--- src/rtl/alu_seq_unit_pkg.sv ---
// Shared definitions for the sequential ALU: op codes, FSM state encoding
// and default widths.
package alu_seq_unit_pkg;

  localparam int unsigned DATA_WIDTH_DEFAULT = 32;
  localparam int unsigned SHW_DEFAULT        = 5;

  localparam logic [2:0] OP_ADD = 3'b000;
  localparam logic [2:0] OP_SUB = 3'b001;
  localparam logic [2:0] OP_AND = 3'b010;
  localparam logic [2:0] OP_OR  = 3'b011;
  localparam logic [2:0] OP_XOR = 3'b100;
  localparam logic [2:0] OP_SLT = 3'b101;
  localparam logic [2:0] OP_SLL = 3'b110;
  localparam logic [2:0] OP_SRL = 3'b111;

  typedef enum logic [1:0] {
    ST_IDLE  = 2'd0,
    ST_SHIFT = 2'd1,
    ST_DONE  = 2'd2
  } state_t;

  function automatic logic is_shift_op(input logic [2:0] op);
    return (op == OP_SLL) || (op == OP_SRL);
  endfunction

endpackage

--- src/rtl/alu_comb_core.sv ---
// Single-cycle ALU datapath. Shift ops return a unchanged, which is the
// correct result for a zero shift amount; non-zero shifts run in the sequencer.
module alu_comb_core
  import alu_seq_unit_pkg::*;
#(
  parameter int unsigned DATA_WIDTH = DATA_WIDTH_DEFAULT
) (
  input  logic [DATA_WIDTH-1:0] a,
  input  logic [DATA_WIDTH-1:0] b,
  input  logic [2:0]            op,
  output logic [DATA_WIDTH-1:0] result
);

  always_comb begin
    result = a;
    case (op)
      OP_ADD: result = a + b;
      OP_SUB: result = a - b;
      OP_AND: result = a & b;
      OP_OR:  result = a | b;
      OP_XOR: result = a ^ b;
      OP_SLT: begin
        result    = '0;
        result[0] = ($signed(a) < $signed(b));
      end
      default: result = a;
    endcase
  end

endmodule

--- src/rtl/alu_seq_unit.sv ---
// Sequential ALU: single-cycle ops via alu_comb_core, shifts at one bit per
// cycle, valid/ready handshakes on request and response.
module alu_seq_unit
  import alu_seq_unit_pkg::*;
#(
  parameter int unsigned DATA_WIDTH = DATA_WIDTH_DEFAULT,
  parameter int unsigned SHW        = SHW_DEFAULT
) (
  input  logic                  clk,
  input  logic                  rst,
  input  logic                  req_valid,
  output logic                  req_ready,
  input  logic [DATA_WIDTH-1:0] req_a,
  input  logic [DATA_WIDTH-1:0] req_b,
  input  logic [2:0]            req_op,
  output logic                  rsp_valid,
  input  logic                  rsp_ready,
  output logic [DATA_WIDTH-1:0] rsp_result,
  output logic                  rsp_zero,
  output logic                  busy
);

  localparam logic [SHW-1:0] CNT_ONE = SHW'(1);

  state_t                state;
  logic [DATA_WIDTH-1:0] work;
  logic [DATA_WIDTH-1:0] shifted;
  logic [DATA_WIDTH-1:0] alu_result;
  logic [SHW-1:0]        cnt;
  logic [SHW-1:0]        shamt;
  logic                  dir_right;
  logic                  xfer;
  logic                  start_shift;

  assign shamt       = req_b[SHW-1:0];
  assign req_ready   = (state == ST_IDLE);
  assign busy        = (state != ST_IDLE);
  assign xfer        = req_valid && req_ready;
  assign start_shift = is_shift_op(req_op) && (shamt != '0);
  assign shifted     = dir_right ? (work >> 1) : (work << 1);

  alu_comb_core #(.DATA_WIDTH(DATA_WIDTH)) u_core (
    .a      (req_a),
    .b      (req_b),
    .op     (req_op),
    .result (alu_result)
  );

  always_ff @(posedge clk) begin
    if (rst) begin
      state      <= ST_IDLE;
      rsp_valid  <= 1'b0;
      rsp_result <= '0;
      rsp_zero   <= 1'b1;
      cnt        <= '0;
      work       <= '0;
      dir_right  <= 1'b0;
    end else begin
      case (state)
        ST_IDLE: begin
          if (xfer) begin
            if (start_shift) begin
              state     <= ST_SHIFT;
              work      <= req_a;
              cnt       <= shamt;
              dir_right <= (req_op == OP_SRL);
            end else begin
              state      <= ST_DONE;
              rsp_valid  <= 1'b1;
              rsp_result <= alu_result;
              rsp_zero   <= (alu_result == '0);
            end
          end
        end
        ST_SHIFT: begin
          work <= shifted;
          cnt  <= cnt - CNT_ONE;
          // The last shift step publishes its own output directly.
          if (cnt == CNT_ONE) begin
            state      <= ST_DONE;
            rsp_valid  <= 1'b1;
            rsp_result <= shifted;
            rsp_zero   <= (shifted == '0);
          end
        end
        ST_DONE: begin
          if (rsp_ready) begin
            state     <= ST_IDLE;
            rsp_valid <= 1'b0;
          end
        end
        default: state <= ST_IDLE;
      endcase
    end
  end

endmodule

--- config.mk ---
export PLATFORM = asap7
export DESIGN_NAME = alu_seq_unit
export DESIGN_NICKNAME = d
export VERILOG_FILES = /design/src/rtl/alu_seq_unit_pkg.sv /design/src/rtl/alu_comb_core.sv /design/src/rtl/alu_seq_unit.sv
export SDC_FILE = /design/constraint.sdc
export NUM_CORES = 1
export LEC_CHECK = 0
export BUFFER_PORTS_ARGS = -buffer_cell BUFx2_ASAP7_75t_R
export CORE_ASPECT_RATIO = 0.8
export CORE_MARGIN = 2
export CORE_UTILIZATION = 26
export CORNER = BC
export DETAILED_ROUTE_END_ITERATION = 6
export HOLD_SLACK_MARGIN = 5.0
export PLACE_DENSITY = 0.51
export SYNTH_ARGS = -nofsm -noshare
export SYNTH_HDL_FRONTEND = slang
export SYNTH_HIERARCHICAL = 1
export SYNTH_MINIMUM_KEEP_SIZE = 0
export SYNTH_SLANG_ARGS = --single-unit
--- constraint.sdc ---
# times in ps, capacitances in fF
create_clock -name clk -period 600 [get_ports clk]
set_input_delay 60 -clock clk [delete_from_list [all_inputs] [get_ports clk]]
set_output_delay 60 -clock clk [all_outputs]
set_load 3 [all_outputs]
--- asap7_excerpts/config.mk ---
# Excerpt of asap7/config.mk
# A value set with ?= is a default, which the design's own settings replace.
export DONT_USE_CELLS          = *x1p*_ASAP7* *xp*_ASAP7*
export DONT_USE_CELLS          += SDF* ICG*
export MIN_ROUTING_LAYER       ?= M2
export MIN_CLK_ROUTING_LAYER   ?= M4
export MAX_ROUTING_LAYER       ?= M7
--- asap7_excerpts/tech.lef ---
# Excerpt of asap7/lef/asap7_tech_1x_201209.lef
LAYER M2
  TYPE ROUTING ;
  DIRECTION HORIZONTAL ;
  WIDTH 0.018 ;
  PITCH 0.045 0.036 ;
END M2
LAYER M3
  TYPE ROUTING ;
  DIRECTION VERTICAL ;
  PITCH 0.036 ;
  WIDTH 0.018 ;
END M3
LAYER M4
  TYPE ROUTING ;
  DIRECTION HORIZONTAL ;
  PITCH 0.048 ;
  WIDTH 0.024 ;
END M4
LAYER M5
  TYPE ROUTING ;
  DIRECTION VERTICAL ;
  PITCH 0.048 ;
  WIDTH 0.024 ;
END M5
LAYER M6
  TYPE ROUTING ;
  DIRECTION HORIZONTAL ;
  PITCH 0.064 ;
  WIDTH 0.032 ;
END M6
LAYER M7
  TYPE ROUTING ;
  DIRECTION VERTICAL ;
  PITCH 0.064 ;
  WIDTH 0.032 ;
  TYPE ROUTING ;
  DIRECTION VERTICAL ;
END M7
# Excerpt of asap7/lef/asap7sc7p5t_28_R_1x_220121a.lef
SITE asap7sc7p5t
  CLASS CORE ;
  SIZE 0.054 BY 0.270 ;
END asap7sc7p5t
--- asap7_excerpts/setRC.tcl ---
# Excerpt of asap7/setRC.tcl
# kohm/um and fF/um, for estimates until the routed wires are extracted.
set_layer_rc -layer M2 -resistance 4.62311E-02 -capacitance 1.84542E-01
set_layer_rc -layer M3 -resistance 3.63251E-02 -capacitance 1.53955E-01
set_layer_rc -layer M4 -resistance 2.03083E-02 -capacitance 1.89434E-01
set_layer_rc -layer M5 -resistance 1.93005E-02 -capacitance 1.71593E-01
set_layer_rc -layer M6 -resistance 1.18619E-02 -capacitance 1.76146E-01
set_layer_rc -layer M7 -resistance 1.25311E-02 -capacitance 1.47030E-01
set_wire_rc -signal -resistance 3.23151E-02 -capacitance 1.73323E-01
set_wire_rc -clock -resistance 5.13971E-02 -capacitance 1.44549E-01
--- asap7_excerpts/cells.lib ---
/* An excerpt, not the whole library; the values are those that the flow read. Cells: for some kinds
   of gate, the type with the most total area after synthesis (run 1). It also covers part of the
   worst setup path after layout (run 1). Some of that path's arcs have their delay table, in full.
   All files have the units and conditions of the first. Everything else is left out. */
/* asap7/lib/NLDM/asap7sc7p5t_AO_RVT_FF_nldm_211120.lib.gz */
library (asap7sc7p5t_AO_RVT_FF_nldm_211120) {
  delay_model : table_lookup;
  capacitive_load_unit (1,ff);
  leakage_power_unit : "1pW";
  time_unit : "1ps";
  voltage_unit : "1V";
  nom_temperature : 0;
  nom_voltage : 0.77;
  operating_conditions (PVT_0P77V_0C) {
    process : 1;
    temperature : 0;
    voltage : 0.77;
  }
  lu_table_template (delay_template_7x7_x1) {
    variable_1 : input_net_transition;
    variable_2 : total_output_net_capacitance;
  }
  cell (AO21x1_ASAP7_75t_R) {
    area : 0.08748;
    leakage_power () {
      value : 82.0151;
    }
    pin (Y) {
      direction : output;
      function : "(A1 * A2) + (B)";
      timing () {
        related_pin : "A2";
        timing_sense : positive_unate;
        timing_type : combinational;
        cell_rise (delay_template_7x7_x1) {
          index_1 ("5, 10, 20, 40, 80, 160, 320");
          index_2 ("0.72, 1.44, 2.88, 5.76, 11.52, 23.04, 46.08");
          values ( \
            "12.3905, 14.6609, 18.7278, 26.4243, 41.5564, 71.7318, 132", \
            "13.773, 16.0403, 20.1113, 27.8128, 42.9539, 73.1253, 133.401", \
            "15.9433, 18.2661, 22.3658, 30.0145, 45.1426, 75.31, 135.583", \
            "18.6427, 20.9522, 25.113, 32.9493, 48.1292, 78.3025, 138.572", \
            "22.2918, 24.644, 28.7704, 36.5386, 51.8416, 82.3442, 142.557", \
            "26.7957, 29.3292, 33.5759, 41.3537, 56.4963, 86.8103, 147.537", \
            "31.6977, 34.6586, 39.2014, 47.1008, 62.3716, 92.7601, 153.257" \
          );
        }
      }
    }
    pin (A1) {
      direction : input;
      capacitance : 0.620008;
    }
    pin (A2) {
      direction : input;
      capacitance : 0.634173;
    }
    pin (B) {
      direction : input;
      capacitance : 0.634463;
    }
  }
}
/* asap7/lib/NLDM/asap7sc7p5t_INVBUF_RVT_FF_nldm_220122.lib.gz */
library (asap7sc7p5t_INVBUF_RVT_FF_nldm_211120) {
  lu_table_template (delay_template_7x7_x1) {
    variable_1 : input_net_transition;
    variable_2 : total_output_net_capacitance;
  }
  cell (INVx1_ASAP7_75t_R) {
    area : 0.04374;
    pin (Y) {
      direction : output;
      function : "!A";
      timing () {
        related_pin : "A";
        timing_sense : negative_unate;
        timing_type : combinational;
        cell_fall (delay_template_7x7_x1) {
          index_1 ("5, 10, 20, 40, 80, 160, 320");
          index_2 ("0.72, 1.44, 2.88, 5.76, 11.52, 23.04, 46.08");
          values ( \
            "4.69356, 6.37879, 9.72935, 16.3992, 29.7051, 56.2699, 109.458", \
            "5.91043, 7.93671, 11.3697, 17.9746, 31.2557, 57.8164, 110.967", \
            "7.4414, 10.1602, 14.3589, 21.2492, 34.4354, 61.0358, 114.182", \
            "9.35102, 13.0167, 18.6943, 27.2499, 40.9069, 67.4718, 120.526", \
            "11.6061, 16.525, 24.021, 35.6269, 53.035, 80.1167, 133.667", \
            "14.0438, 20.6049, 30.6629, 45.8437, 69.4384, 104.651, 159.314", \
            "15.9662, 24.7547, 38.2493, 58.9832, 90.5531, 137.12, 207.424" \
          );
        }
      }
    }
    pin (A) {
      direction : input;
      capacitance : 0.683716;
    }
  }
}
/* asap7/lib/NLDM/asap7sc7p5t_OA_RVT_FF_nldm_211120.lib.gz */
library (asap7sc7p5t_OA_RVT_FF_nldm_211120) {
  cell (OA211x2_ASAP7_75t_R) {
    area : 0.11664;
    leakage_power () {
      value : 109.87;
    }
    pin (Y) {
      direction : output;
      function : "(A1 * B * C) + (A2 * B * C)";
    }
    pin (A1) {
      direction : input;
      capacitance : 0.541166;
    }
    pin (A2) {
      direction : input;
      capacitance : 0.570419;
    }
    pin (B) {
      direction : input;
      capacitance : 0.437017;
    }
    pin (C) {
      direction : input;
      capacitance : 0.447261;
    }
  }
}
/* asap7/lib/NLDM/asap7sc7p5t_SIMPLE_RVT_FF_nldm_211120.lib.gz */
library (asap7sc7p5t_SIMPLE_RVT_FF_nldm_250407) {
  lu_table_template (delay_template_7x7) {
    variable_1 : input_net_transition;
    variable_2 : total_output_net_capacitance;
  }
  cell (AND2x2_ASAP7_75t_R) {
    area : 0.08748;
    pin (Y) {
      direction : output;
      function : "(A * B)";
      timing () {
        related_pin : "B";
        timing_sense : positive_unate;
        timing_type : combinational;
        cell_fall (delay_template_7x7) {
          index_1 ("5, 10, 20, 40, 80, 160, 320");
          index_2 ("1.44, 2.88, 5.76, 11.52, 23.04, 46.08, 92.16");
          values ( \
            "13.9294, 16.1726, 19.993, 26.9498, 40.448, 67.2566, 120.767", \
            "15.5715, 17.8149, 21.6388, 28.6146, 42.1023, 68.8939, 122.448", \
            "18.7696, 20.9977, 24.8384, 31.8057, 45.2973, 72.1149, 125.675", \
            "23.5796, 25.9486, 29.8863, 36.932, 50.426, 77.243, 130.764", \
            "30.38, 32.9329, 37.0757, 44.2087, 57.7727, 84.57, 138.107", \
            "40.1348, 43.0062, 47.404, 54.7516, 68.3536, 95.1079, 148.678", \
            "54.5025, 57.6843, 62.6229, 70.5026, 84.3015, 110.899, 164.382" \
          );
        }
      }
    }
    pin (A) {
      direction : input;
      capacitance : 0.565527;
    }
    pin (B) {
      direction : input;
      capacitance : 0.577011;
    }
  }
}
/* asap7/lib/NLDM/asap7sc7p5t_SEQ_RVT_FF_nldm_220123.lib */
library (asap7sc7p5t_SEQ_RVT_FF_nldm_220123) {
  cell (DFFHQNx1_ASAP7_75t_R) {
    area : 0.2916;
    leakage_power () {
      value : 150.698;
    }
    pin (QN) {
      direction : output;
      function : "IQN";
    }
    pin (CLK) {
      direction : input;
      capacitance : 0.52201;
    }
    pin (D) {
      direction : input;
      capacitance : 0.62135;
    }
    ff (IQN,IQNN) {
      clocked_on : "CLK";
      next_state : "!D";
    }
  }
}
# == Use of the excerpt's cells after synthesis (run 1) ==
# synth_cells_by_type
lib_cell,n,area_um2
DFFHQNx1,74,21.578
AO21x1,210,18.371
OA211x2,102,11.897
AND2x2,91,7.961
INVx1,127,5.555
other types (46),752,82.581
total,1356,147.943

# == Cell delays on the worst setup path of the routed design (run 1) ==
# With extracted wires. A load is pins plus wire; the timer also models wire resistance, so a delay can differ from the table's value at that load.
# layout_launch
kind,input to register
port_arrival_ps,60.0
# layout_arcs
lib_cell,pins,edges,input_wire_delay_ps,input_transition_ps,fanout,output_load_fF,arc_delay_ps
BUFx2,A to Y,fall to fall,0.1,0.3,7,6.97,18.3
AND2x2,B to Y,fall to fall,2.6,23.4,2,3.44,22.4
FAx1,CI to CON,fall to rise,0.4,12.7,2,2.05,22.8
INVx1,A to Y,rise to fall,0.1,41.4,2,2.53,17.4
MAJx2,C to Y,fall to fall,0.1,22.2,1,1.16,23.2
MAJx2,C to Y,fall to fall,0.1,8.9,4,2.52,22.3
AO22x1,B2 to Y,fall to fall,0.4,12.0,3,2.71,24.7
AO21x1,A2 to Y,fall to fall,0.5,18.2,3,2.62,22.3
AO21x1,A2 to Y,fall to fall,0.1,16.7,4,3.39,23.6
AO21x1,A1 to Y,fall to fall,0.5,20.6,5,4.76,28.6
AO221x1,B2 to Y,fall to fall,1.3,28.6,2,2.16,30.4
AO221x1,B1 to Y,fall to fall,0.3,16.5,1,0.83,22.4
OA21x2,B to Y,fall to fall,0.1,10.8,2,1.44,14.3
OR4x1,D to Y,fall to fall,0.1,8.1,1,1.59,29.3
OR5x1,E to Y,fall to fall,0.3,14.7,1,0.68,32.8
OR5x1,E to Y,fall to fall,0.1,10.9,1,1.34,35.2
NOR2x1,B to Y,fall to rise,0.1,14.9,1,1.10,9.5
AO211x2,C to Y,rise to rise,0.1,12.0,1,0.78,16.8
AO21x1,A2 to Y,rise to rise,0.1,9.2,1,0.75,13.6
# layout_capture
arrival_ps,497.2
required_time_ps,634.3
setup_slack_ps,137.0

==> results of run 1 <==
## cell usage in the layout (no fill, tap or decap), types with 3 or more instances in the layout
cell type / n
MAJx2: 62
OR4x1: 13
NOR2x1: 42
DFFHQNx1: 74
AO221x2: 3
XNOR2x2: 39
BUFx12: 3
AO22x1: 7
AO211x2: 3
BUFx8: 9
AO221x1: 36
AND4x1: 15
OAI22x1: 6
AOI211x1: 5
AOI22x1: 3
INVx1: 127
OA21x2: 79
AO21x1: 210
OR3x1: 37
OR2x2: 33
AND3x1: 48
AND2x2: 91
NOR3x1: 4
AO21x2: 3
AOI21x1: 12
OR5x1: 6
AND5x1: 4
AO222x2: 9
OAI21x1: 17
NAND2x2: 3
XOR2x2: 27
NAND2x1: 97
BUFx3: 11
OA211x2: 102
BUFx2: 106
AO32x1: 14
## layout make-up
| class | instances | area (um2) | share of cell area, % |
|---|---|---|---|
| flip-flops and latches | 74 | 21.6 | 13.8 |
| multi-input cells | 1046 | 112 | 71.5 |
| inverters | 128 | 5.67 | 3.62 |
| clock buffers | 15 | 2.95 | 1.88 |
| well taps | 196 | 5.72 | 3.65 |
| repair buffers | 117 | 8.69 | 5.55 |
| clock inverters | 1 | 0.0729 | 0.0466 |
## power breakdown
part	switching [mW]	internal [mW]	total (mW)
Combinational	0.238	0.233	0.471
Clock	0.0755	0.132	0.208
Sequential	0.0205	0.224	0.244
## flip-flops by register name, indices dropped and copies added, names as in the netlist
signal      count
work           32
rsp_zero        1
cnt             5
dir_right       1
state           2
rsp_result     32
rsp_valid       1
## metrics by stage
step                      power [mW]  hold slack, ps
after global placement         0.718            52.1
after detailed placement       0.718            52.0
after floorplan                0.646            49.7
after global routing           0.951            35.3
after CTS                      0.923            34.6
final                          0.923            35.5
## synth_stat cells, types with 2 or more instances
cell	count	area (um2)
AND2x2	91	7.96
AND3x1	48	4.20
AND4x1	15	1.53
AND5x1	4	0.467
AO211x2	3	0.700
AO21x1	210	18.4
AO21x2	3	0.306
AO221x1	36	5.25
AO221x2	3	0.481
AO222x2	9	1.57
AO22x1	7	0.919
AO31x2	2	0.467
AO32x1	14	1.63
AOI211x1	5	0.875
AOI21x1	12	1.40
AOI22x1	3	0.437
BUFx2	82	5.98
BUFx3	12	1.05
BUFx4	2	0.204
BUFx6f	10	1.46
DFFHQNx1	74	21.6
FAx1	2	0.408
INVx1	127	5.55
MAJx2	62	8.14
NAND2x1	98	8.57
NAND2x2	2	0.292
NOR2x1	42	3.67
NOR3x1	4	0.642
OA211x2	102	11.9
OA21x2	79	8.06
OA22x2	2	0.292
OAI21x1	17	1.98
OAI22x1	6	0.875
OR2x2	33	2.89
OR3x1	37	3.24
OR4x1	13	1.33
OR5x1	6	0.700
XNOR2x2	39	6.25
XOR2x1	2	0.350
XOR2x2	27	4.33
## metal layers
metal	wire length (um)	global-route usage [%]
M5	159	1.45
M6	0	0
M4	612	3.26
M7	0	0
M2	2080	18.6
M3	2060	12.4
## how the worst max path moves through the flow
stage | slack (ps) | startpoint | to | depth (start not counted)
floorplan | 151 | req_b[0] | rsp_zero | 18
detailed placement | 93 | req_a[0] | rsp_zero | 19
finish | 137 | req_a[0] | rsp_zero | 19
CTS | 143 | req_a[0] | rsp_zero | 19
global placement | 98 | req_a[0] | rsp_zero | 19
global route | 129 | req_a[0] | rsp_zero | 19
## cell families (layout without fill, tap and decap cells)
group	Yosys count	after routing	synth area share, %
AOI/OAI and AO/OA	516	516	38.0
adders and majority gates	64	64	5.78
buffers and inverters	236	261	9.86
DFF	74	74	14.6
and+or+nand+nor	398	398	24.4
xor gates and xnor gates	68	68	7.39
==> results.sh, run 1 <==
export IMPL_status="complete, no violations"
export IMPL_ys_flop_type="DFFHQNx1"
export IMPL_nFillCells=2668
export IMPL_worstSetupEndpointType="register"
export IMPL_insertion_delay_ps=44
export IMPL_final_area_um2=157
export IMPL_place_inst=1561
export IMPL_grt_overflow=0
export IMPL_groute_usage_overall_pct=7.26
export IMPL_die_height_um=25.3
export IMPL_holdCritStartpoint="rst"
export IMPL_grt_first_pass_wirelength_um=6990
export IMPL_finalMaxSlewViolations=0
export IMPL_hold_path_class="input port to register"
export IMPL_routed_wl_um=4910
export IMPL_seq_area_frac_synth_pct=14.6
export IMPL_syn_inst=1356
export IMPL_r2r_end="rsp_zero"
export IMPL_min_period_over_period_pct=77.2
export IMPL_startpoint_type="input port"
export IMPL_reg2reg_depth=7
export IMPL_placed_area_um2=153
export IMPL_worstPathCellList="BUFx2, AND2x2, FAx1, INVx1, MAJx2, MAJx2, AO22x1, AO21x1, AO21x1, AO21x1, AO221x1, AO221x1, OA21x2, OR4x1, OR5x1, OR5x1, NOR2x1, AO211x2, AO21x1"
export IMPL_final_antenna_net_count=0
export IMPL_routed_via_density=8.44
export IMPL_final_nets=1449
export IMPL_die_x_um=30.7
export IMPL_cp_slowest_cell="OR5x1"
export IMPL_setup_viol=0
export IMPL_cts_htree_levels=3
export IMPL_synth_fp_nets=1429
export IMPL_avgSynthCellArea_um2=0.109
export IMPL_critPathKind="input port to register"
export IMPL_synth_cell_type_count=51
export IMPL_synthArstFlopShare_pct=0
export IMPL_final_cells=1577
export IMPL_initial_utilization_pct=26.4
export IMPL_arrival_ps=497
export IMPL_min_period_ps=463
export IMPL_ir_worst_vdd_v=0.00161
export IMPL_ioPinCount=107
export IMPL_diodes=0
export IMPL_tns_ps=0
export IMPL_slew_headroom_pct=27.7
export IMPL_worstPathRequired_ps=634
export IMPL_dp_hpwl_um=3870
export IMPL_maxCapViolCount=0
export IMPL_max_freq_mhz=2160
export IMPL_vias=13300
export IMPL_cellLeakagePower_nw=103
export IMPL_synth_seq_cells=74
export IMPL_timing_final_hold_violations=0
export IMPL_grt_start_max_net_pins=55
export IMPL_portBuffers=106
export IMPL_fp_coreArea_um2=560
export IMPL_cp_max_fo=7
export IMPL_place_gp_congestion=0.598
export IMPL_yosys_warnings=33
export IMPL_path_common_cell="AO21x1"
export IMPL_drt_pass1_iter_count=5
export IMPL_skew_ps=3.82
export IMPL_postCtsHoldBufs=0
export IMPL_reg2reg_from="dir_right"
export IMPL_synth_area_um2=148
export IMPL_worst_pin_slew_ps=231
export IMPL_drive_gt1_share_pct=43.3
export IMPL_drc=0
export IMPL_cts_resized=0
export IMPL_die_area_um2=777
export IMPL_first_iter_violations=356
export IMPL_path_clk_slew_ps=12
export IMPL_numCtsBuffers=9
export IMPL_fin_ws_ps=137
export IMPL_grt_setup_unrepaired="no"
export IMPL_grt_pass1_vias=11100
export IMPL_cp_top_family="compound AO/OA/AOI/OAI gates"
export IMPL_powerDensity_mw_per_mm2=5900
export IMPL_whs_path_depth=2
export IMPL_root_buffer="BUFx8"
export IMPL_clkSinkCount=74
export IMPL_syn2layout_area_growth_pct=5.79
export IMPL_whs_endpoint="state[0]"
export IMPL_place_ws_ps=92.6
export IMPL_cts_tree="done"
export IMPL_regToRegSetupSlack_ps=279
export IMPL_clk_path_buf_depth=2
export IMPL_slowest_delay_ps=35
export IMPL_path_buf_inv=2
export IMPL_wl_per_cell_um=3.11
export IMPL_cts_setup_buffers=0
export IMPL_post_route_util_pct=28.0
export IMPL_num_rows=78
Power figures use the tool's default switching activity.
==> run 2: changes to the inputs <==
PLACE_DENSITY = 0.52   (was 0.51)
clock period = 420 ps   (was 600 ps; I/O delays follow)
==> results.sh, run 2 (synthesis gave the netlist of run 1 again) <==
export IMPL_status="complete, no violations"
export IMPL_multiInputGateArea_um2=112
export IMPL_cp_max_fo=6
export IMPL_vias=13800
export IMPL_grt_first_pass_wirelength_um=7220
export IMPL_skew_ps=3.64
export IMPL_hold_path_class="input port to register"
export IMPL_dr_wl_m3_um=2150
export IMPL_grt_overflow=0
export IMPL_seqCellArea_um2=21.6
export IMPL_whs_endpoint="cnt[4]"
export IMPL_reg_top3="rsp_result: 32 flops, work: 32 flops, cnt: 5 flops"
export IMPL_worstPathCellList="BUFx2, BUFx3, OA211x2, AO221x1, AO21x2, AO22x1, OR2x2, AO221x1, AO221x2, AO21x1, XOR2x1, AO221x2, OR4x1, OR5x1, OR5x1, NOR2x1, AO211x2, AO21x1"
export IMPL_timing_final_hold_violations=0
export IMPL_routed_wl_um=5040
export IMPL_startpoint_type="input port"
export IMPL_regToRegSetupSlack_ps=147
export IMPL_min_period_over_period_pct=98.7
export IMPL_worstSetupEndpointType="register"
export IMPL_slowest_delay_ps=31
export IMPL_cp_top_family="compound AO/OA/AOI/OAI gates"
export IMPL_dp_hpwl_um=4060
export IMPL_drc=0
export IMPL_place_gp_congestion=0.600
export IMPL_first_iter_violations=333
export IMPL_arrival_ps=449
export IMPL_syn2layout_area_growth_pct=13.1
export IMPL_portBuffers=106
export IMPL_whs_path_depth=2
export IMPL_initial_utilization_pct=26.4
export IMPL_slew_headroom_pct=55.6
export IMPL_die_x_um=30.7
export IMPL_ioPinCount=107
export IMPL_maxCapViolCount=0
export IMPL_min_period_ps=415
export IMPL_diodes=0
export IMPL_wl_m4_um=596
export IMPL_wl_m2_um=2110
export IMPL_powerDensity_mw_per_mm2=8160
export IMPL_fp_coreArea_um2=560
export IMPL_cts_tree="done"
export IMPL_worst_pin_slew_ps=142
export IMPL_max_freq_mhz=2410
export IMPL_die_height_um=25.3
export IMPL_clk_path_buf_depth=2
export IMPL_root_buffer="BUFx8"
export IMPL_insertion_delay_ps=44
export IMPL_cellLeakagePower_nw=111
export IMPL_r2r_end="rsp_zero"
export IMPL_final_antenna_net_count=0
export IMPL_reg2reg_from="state[0]"
export IMPL_final_common_cell="AO21x1"
export IMPL_ir_worst_vdd_v=0.00301
export IMPL_final_area_um2=167
export IMPL_placed_area_um2=164
export IMPL_grt_start_max_net_pins=53
export IMPL_top_layer="M5"
export IMPL_routed_via_density=8.15
export IMPL_holdCritStartpoint="rst"
export IMPL_drive_gt1_share_pct=48.1
export IMPL_numCtsBuffers=9
export IMPL_power_total_mw=1.36
export IMPL_reg2reg_depth=5
export IMPL_grt_pass1_vias=11800
export IMPL_cts_htree_levels=3
export IMPL_final_cell_mix="AO21x1 (209), INVx1 (126), BUFx3 (124), BUFx2 (106), OA211x2 (102)"
export IMPL_num_rows=78
export IMPL_cp_slowest_cell="AO221x2"
export IMPL_nFillCells=2715
export IMPL_final_nets=1568
export IMPL_wl_per_cell_um=2.97
export IMPL_drt_pass1_iter_count=4
export IMPL_postCtsHoldBufs=0
export IMPL_setup_viol=0
export IMPL_worstPathRequired_ps=455
export IMPL_clkSinkCount=74
export IMPL_die_area_um2=777
export IMPL_path_buf_inv=2
export IMPL_grt_setup_unrepaired="no"
export IMPL_groute_usage_overall_pct=7.45
export IMPL_path_clk_slew_ps=14
export IMPL_finalMaxSlewViolations=0
export IMPL_critPathKind="input port to register"
-- run 2: area by class of cell --
cell class / count / share of cell area, %
Multi-Input combinational cell: 1046 / 66.9
Sequential cell: 74 / 12.9
Inverter: 128 / 3.40
Tap cell: 196 / 3.42
Timing Repair Buffer: 236 / 11.6
Clock buffer: 11 / 1.46
Clock inverter: 5 / 0.288
-- run 2: power breakdown --
group          internal, mW  total, mW  switching (mW)
Combinational         0.373      0.728           0.354
Sequential            0.319      0.349          0.0290
Clock                 0.169      0.288           0.119
-- run 2: layer usage --
layer / vias up / track usage [%]
M1: 5133 / -
M2: 7585 / 19.0
M3: 1003 / 13.1
M4: 94 / 2.73
M5: 0 / 1.72
M6: 0 / 0
M7: - / 0
-- run 2: worst max-delay path by stage --
stage | from | slack (ps) | endpoint | cells past startpoint
floorplan | req_a[0] | 5 | rsp_zero | 19
global placement | req_a[0] | -38 | rsp_zero | 20
detailed placement | req_a[0] | -41 | rsp_zero | 18
CTS | req_a[0] | 10 | rsp_zero | 20
global route | req_a[0] | 0.2 | rsp_zero | 18
finish | req_a[0] | 5 | rsp_zero | 18
-- run 2: repair_timing --
item                                    in CTS  in global routing
resized for setup                            0                  2
endpoints found under the hold margin        0                  0
endpoints found under the setup margin       0                  1
setup buffers                                0                  1
-- run 2: metrics by stage --
| stage | cells | hold WS (ps) | util, % | setup slack, ps | setup TNS [ps] |
|---|---|---|---|---|---|
| floorplan | 1356 | 49.7 | - | 5.11 | 0 |
| global placement | 1679 | 52.1 | 29.4 | -37.7 | -37.7 |
| detailed placement | 1679 | 53.1 | 29.4 | -41.1 | -41.1 |
| CTS | 1695 | 15.8 | 29.9 | 10.1 | 0 |
| global route | 1696 | 16.4 | 29.9 | 0.186 | 0 |
| finish | 1696 | 17.5 | 29.9 | 5.43 | 0 |
==> run 3: changes to the inputs <==
BUFFER_PORTS_ARGS = -buffer_cell BUFx3_ASAP7_75t_R   (was -buffer_cell BUFx2_ASAP7_75t_R)
CTS_BUF_LIST = BUFx4_ASAP7_75t_R BUFx8_ASAP7_75t_R   (was unset)
==> results.sh, run 3 (synthesis gave the netlist of run 1 again) <==
export IMPL_grt_setup_unrepaired="no"
export IMPL_numCtsBuffers=9
export IMPL_root_buffer="BUFx8"
export IMPL_reg_top3="rsp_result: 32 flops, work: 32 flops, cnt: 5 flops"
export IMPL_cp_slowest_cell="OR5x1"
export IMPL_post_route_util_pct=29.7
export IMPL_final_common_cell="BUFx3"
export IMPL_ir_worst_vdd_v=0.00296
export IMPL_gr_usage_m4_pct=2.81
export IMPL_insertion_delay_ps=42
export IMPL_max_freq_mhz=2450
export IMPL_min_period_ps=409
export IMPL_grt_pass1_vias=11700
export IMPL_worstSetupEndpointType="register"
export IMPL_slew_headroom_pct=55.8
export IMPL_die_area_um2=777
export IMPL_fin_ws_ps=11.2
export IMPL_holdCritStartpoint="rst"
export IMPL_grt_start_max_net_pins=60
export IMPL_die_x_um=30.7
export IMPL_cts_resized=0
export IMPL_regToRegSetupSlack_ps=149
export IMPL_worstPathCellList="BUFx3, INVx1, AND2x2, FAx1, INVx1, MAJx2, MAJx2, OA221x2, OA211x2, OA21x2, OR2x2, OA211x2, AO221x1, OA21x2, OR4x1, OR5x1, OR5x1, NOR2x1, AO211x2, AO21x1"
export IMPL_multiInputGateArea_um2=112
export IMPL_status="complete, no violations"
export IMPL_drc=0
export IMPL_cellLeakagePower_nw=112
export IMPL_initial_utilization_pct=26.4
export IMPL_cts_tree="done"
export IMPL_cp_max_fo=7
export IMPL_reg2reg_from="state[0]"
export IMPL_maxCapViolCount=0
export IMPL_setup_viol=0
export IMPL_groute_usage_overall_pct=7.38
export IMPL_final_cell_mix="BUFx3 (210), AO21x1 (209), INVx1 (127), OA211x2 (102), NAND2x1 (97)"
export IMPL_seqCellArea_um2=21.6
export IMPL_powerDensity_mw_per_mm2=7850
export IMPL_final_area_um2=166
export IMPL_syn2layout_area_growth_pct=12.4
export IMPL_diodes=0
export IMPL_cts_setup_buffers=0
export IMPL_grtUsagem2_pct=18.4
export IMPL_place_gp_congestion=0.594
export IMPL_startpoint_type="input port"
export IMPL_postCtsHoldBufs=0
export IMPL_clkSinkCount=74
export IMPL_startpoint="req_a[0]"
export IMPL_grt_first_pass_wirelength_um=7160
export IMPL_path_clk_slew_ps=13
export IMPL_final_nets=1548
export IMPL_worst_pin_slew_ps=141
export IMPL_hold_path_class="input port to register"
export IMPL_cts_htree_levels=3
export IMPL_grt_busiest_layer="M2"
export IMPL_finalMaxSlewViolations=0
export IMPL_num_rows=78
export IMPL_routed_wl_um=4990
export IMPL_wl_per_cell_um=2.98
export IMPL_placed_area_um2=164
export IMPL_fin_hold_ws_ps=14.0
export IMPL_grt_overflow=0
export IMPL_arrival_ps=443
export IMPL_place_ws_ps=-33.9
export IMPL_drt_pass1_iter_count=4
export IMPL_critPathKind="input port to register"
export IMPL_nFillCells=2664
export IMPL_portBuffers=106
export IMPL_worstPathRequired_ps=454
export IMPL_clk_path_buf_depth=2
export IMPL_use_m3_pct=13.2
export IMPL_first_iter_violations=368
export IMPL_min_period_over_period_pct=97.3
export IMPL_timing_final_hold_violations=0
export IMPL_fp_coreArea_um2=560
export IMPL_final_antenna_net_count=0
export IMPL_ioPinCount=107
export IMPL_die_height_um=25.3
export IMPL_dp_hpwl_um=4010
export IMPL_drive_gt1_share_pct=47.2
export IMPL_routed_via_density=8.19
export IMPL_vias=13700
export IMPL_skew_ps=2.42
export IMPL_slowest_delay_ps=31
[run 3: cell types whose count changed in the layout (fill, tap and decap cells not counted), sizes merged]
| cell | delta |
|---|---|
| INV | -1 |
| BUF | -20 |
[run 3: path summary, 6_finish.rpt]
check	end	cells past startpoint
max reg2reg	rsp_zero	5
min	state[0]	2
max	rsp_zero	20
min reg2reg	cnt[3]	3
[run 3: worst max-delay path: cells and delay by family]
family	cells	cell delay, ps
AO/OA/AOI/OAI	8	163
buffers and inverters	3	35
AND/OR/NAND/NOR	6	136
adder cells (fa/ha/maj)	3	60
[run 3: area by class of cell]
cell class,count,area share [%]
clock inverters,4,0.202
repair buffers,216,11.6
well taps,196,3.44
flip-flops and latches,74,13.0
clock buffers,11,1.11
inverters,128,3.41
multi-input cells,1046,67.3
[run 3: metrics by stage]
stage / setup TNS, ps / instances / power, mW
2_1_floorplan: 0 / 1356 / 0.923
3_3_place_gp: -30.8 / 1660 / 1.08
3_5_place_dp: -33.9 / 1660 / 1.08
4_1_cts: 0 / 1675 / 1.30
5_1_grt: 0 / 1675 / 1.34
6_report: 0 / 1675 / 1.31
[run 3: layer usage]
layer	vias to the layer above	routed length (um)
M7	-	0
M6	0	0
M5	2	177
M4	99	607
M3	949	2160
M2	7577	2050
M1	5093	-
[run 3: power by group]
group          internal [mW]  leakage, nW  switching (mW)  total [mW]
Combinational          0.379         97.8           0.352       0.730
Sequential             0.320         11.9          0.0291       0.349
Clock                  0.119         1.84           0.107       0.226
Total                  0.817          112           0.488        1.31
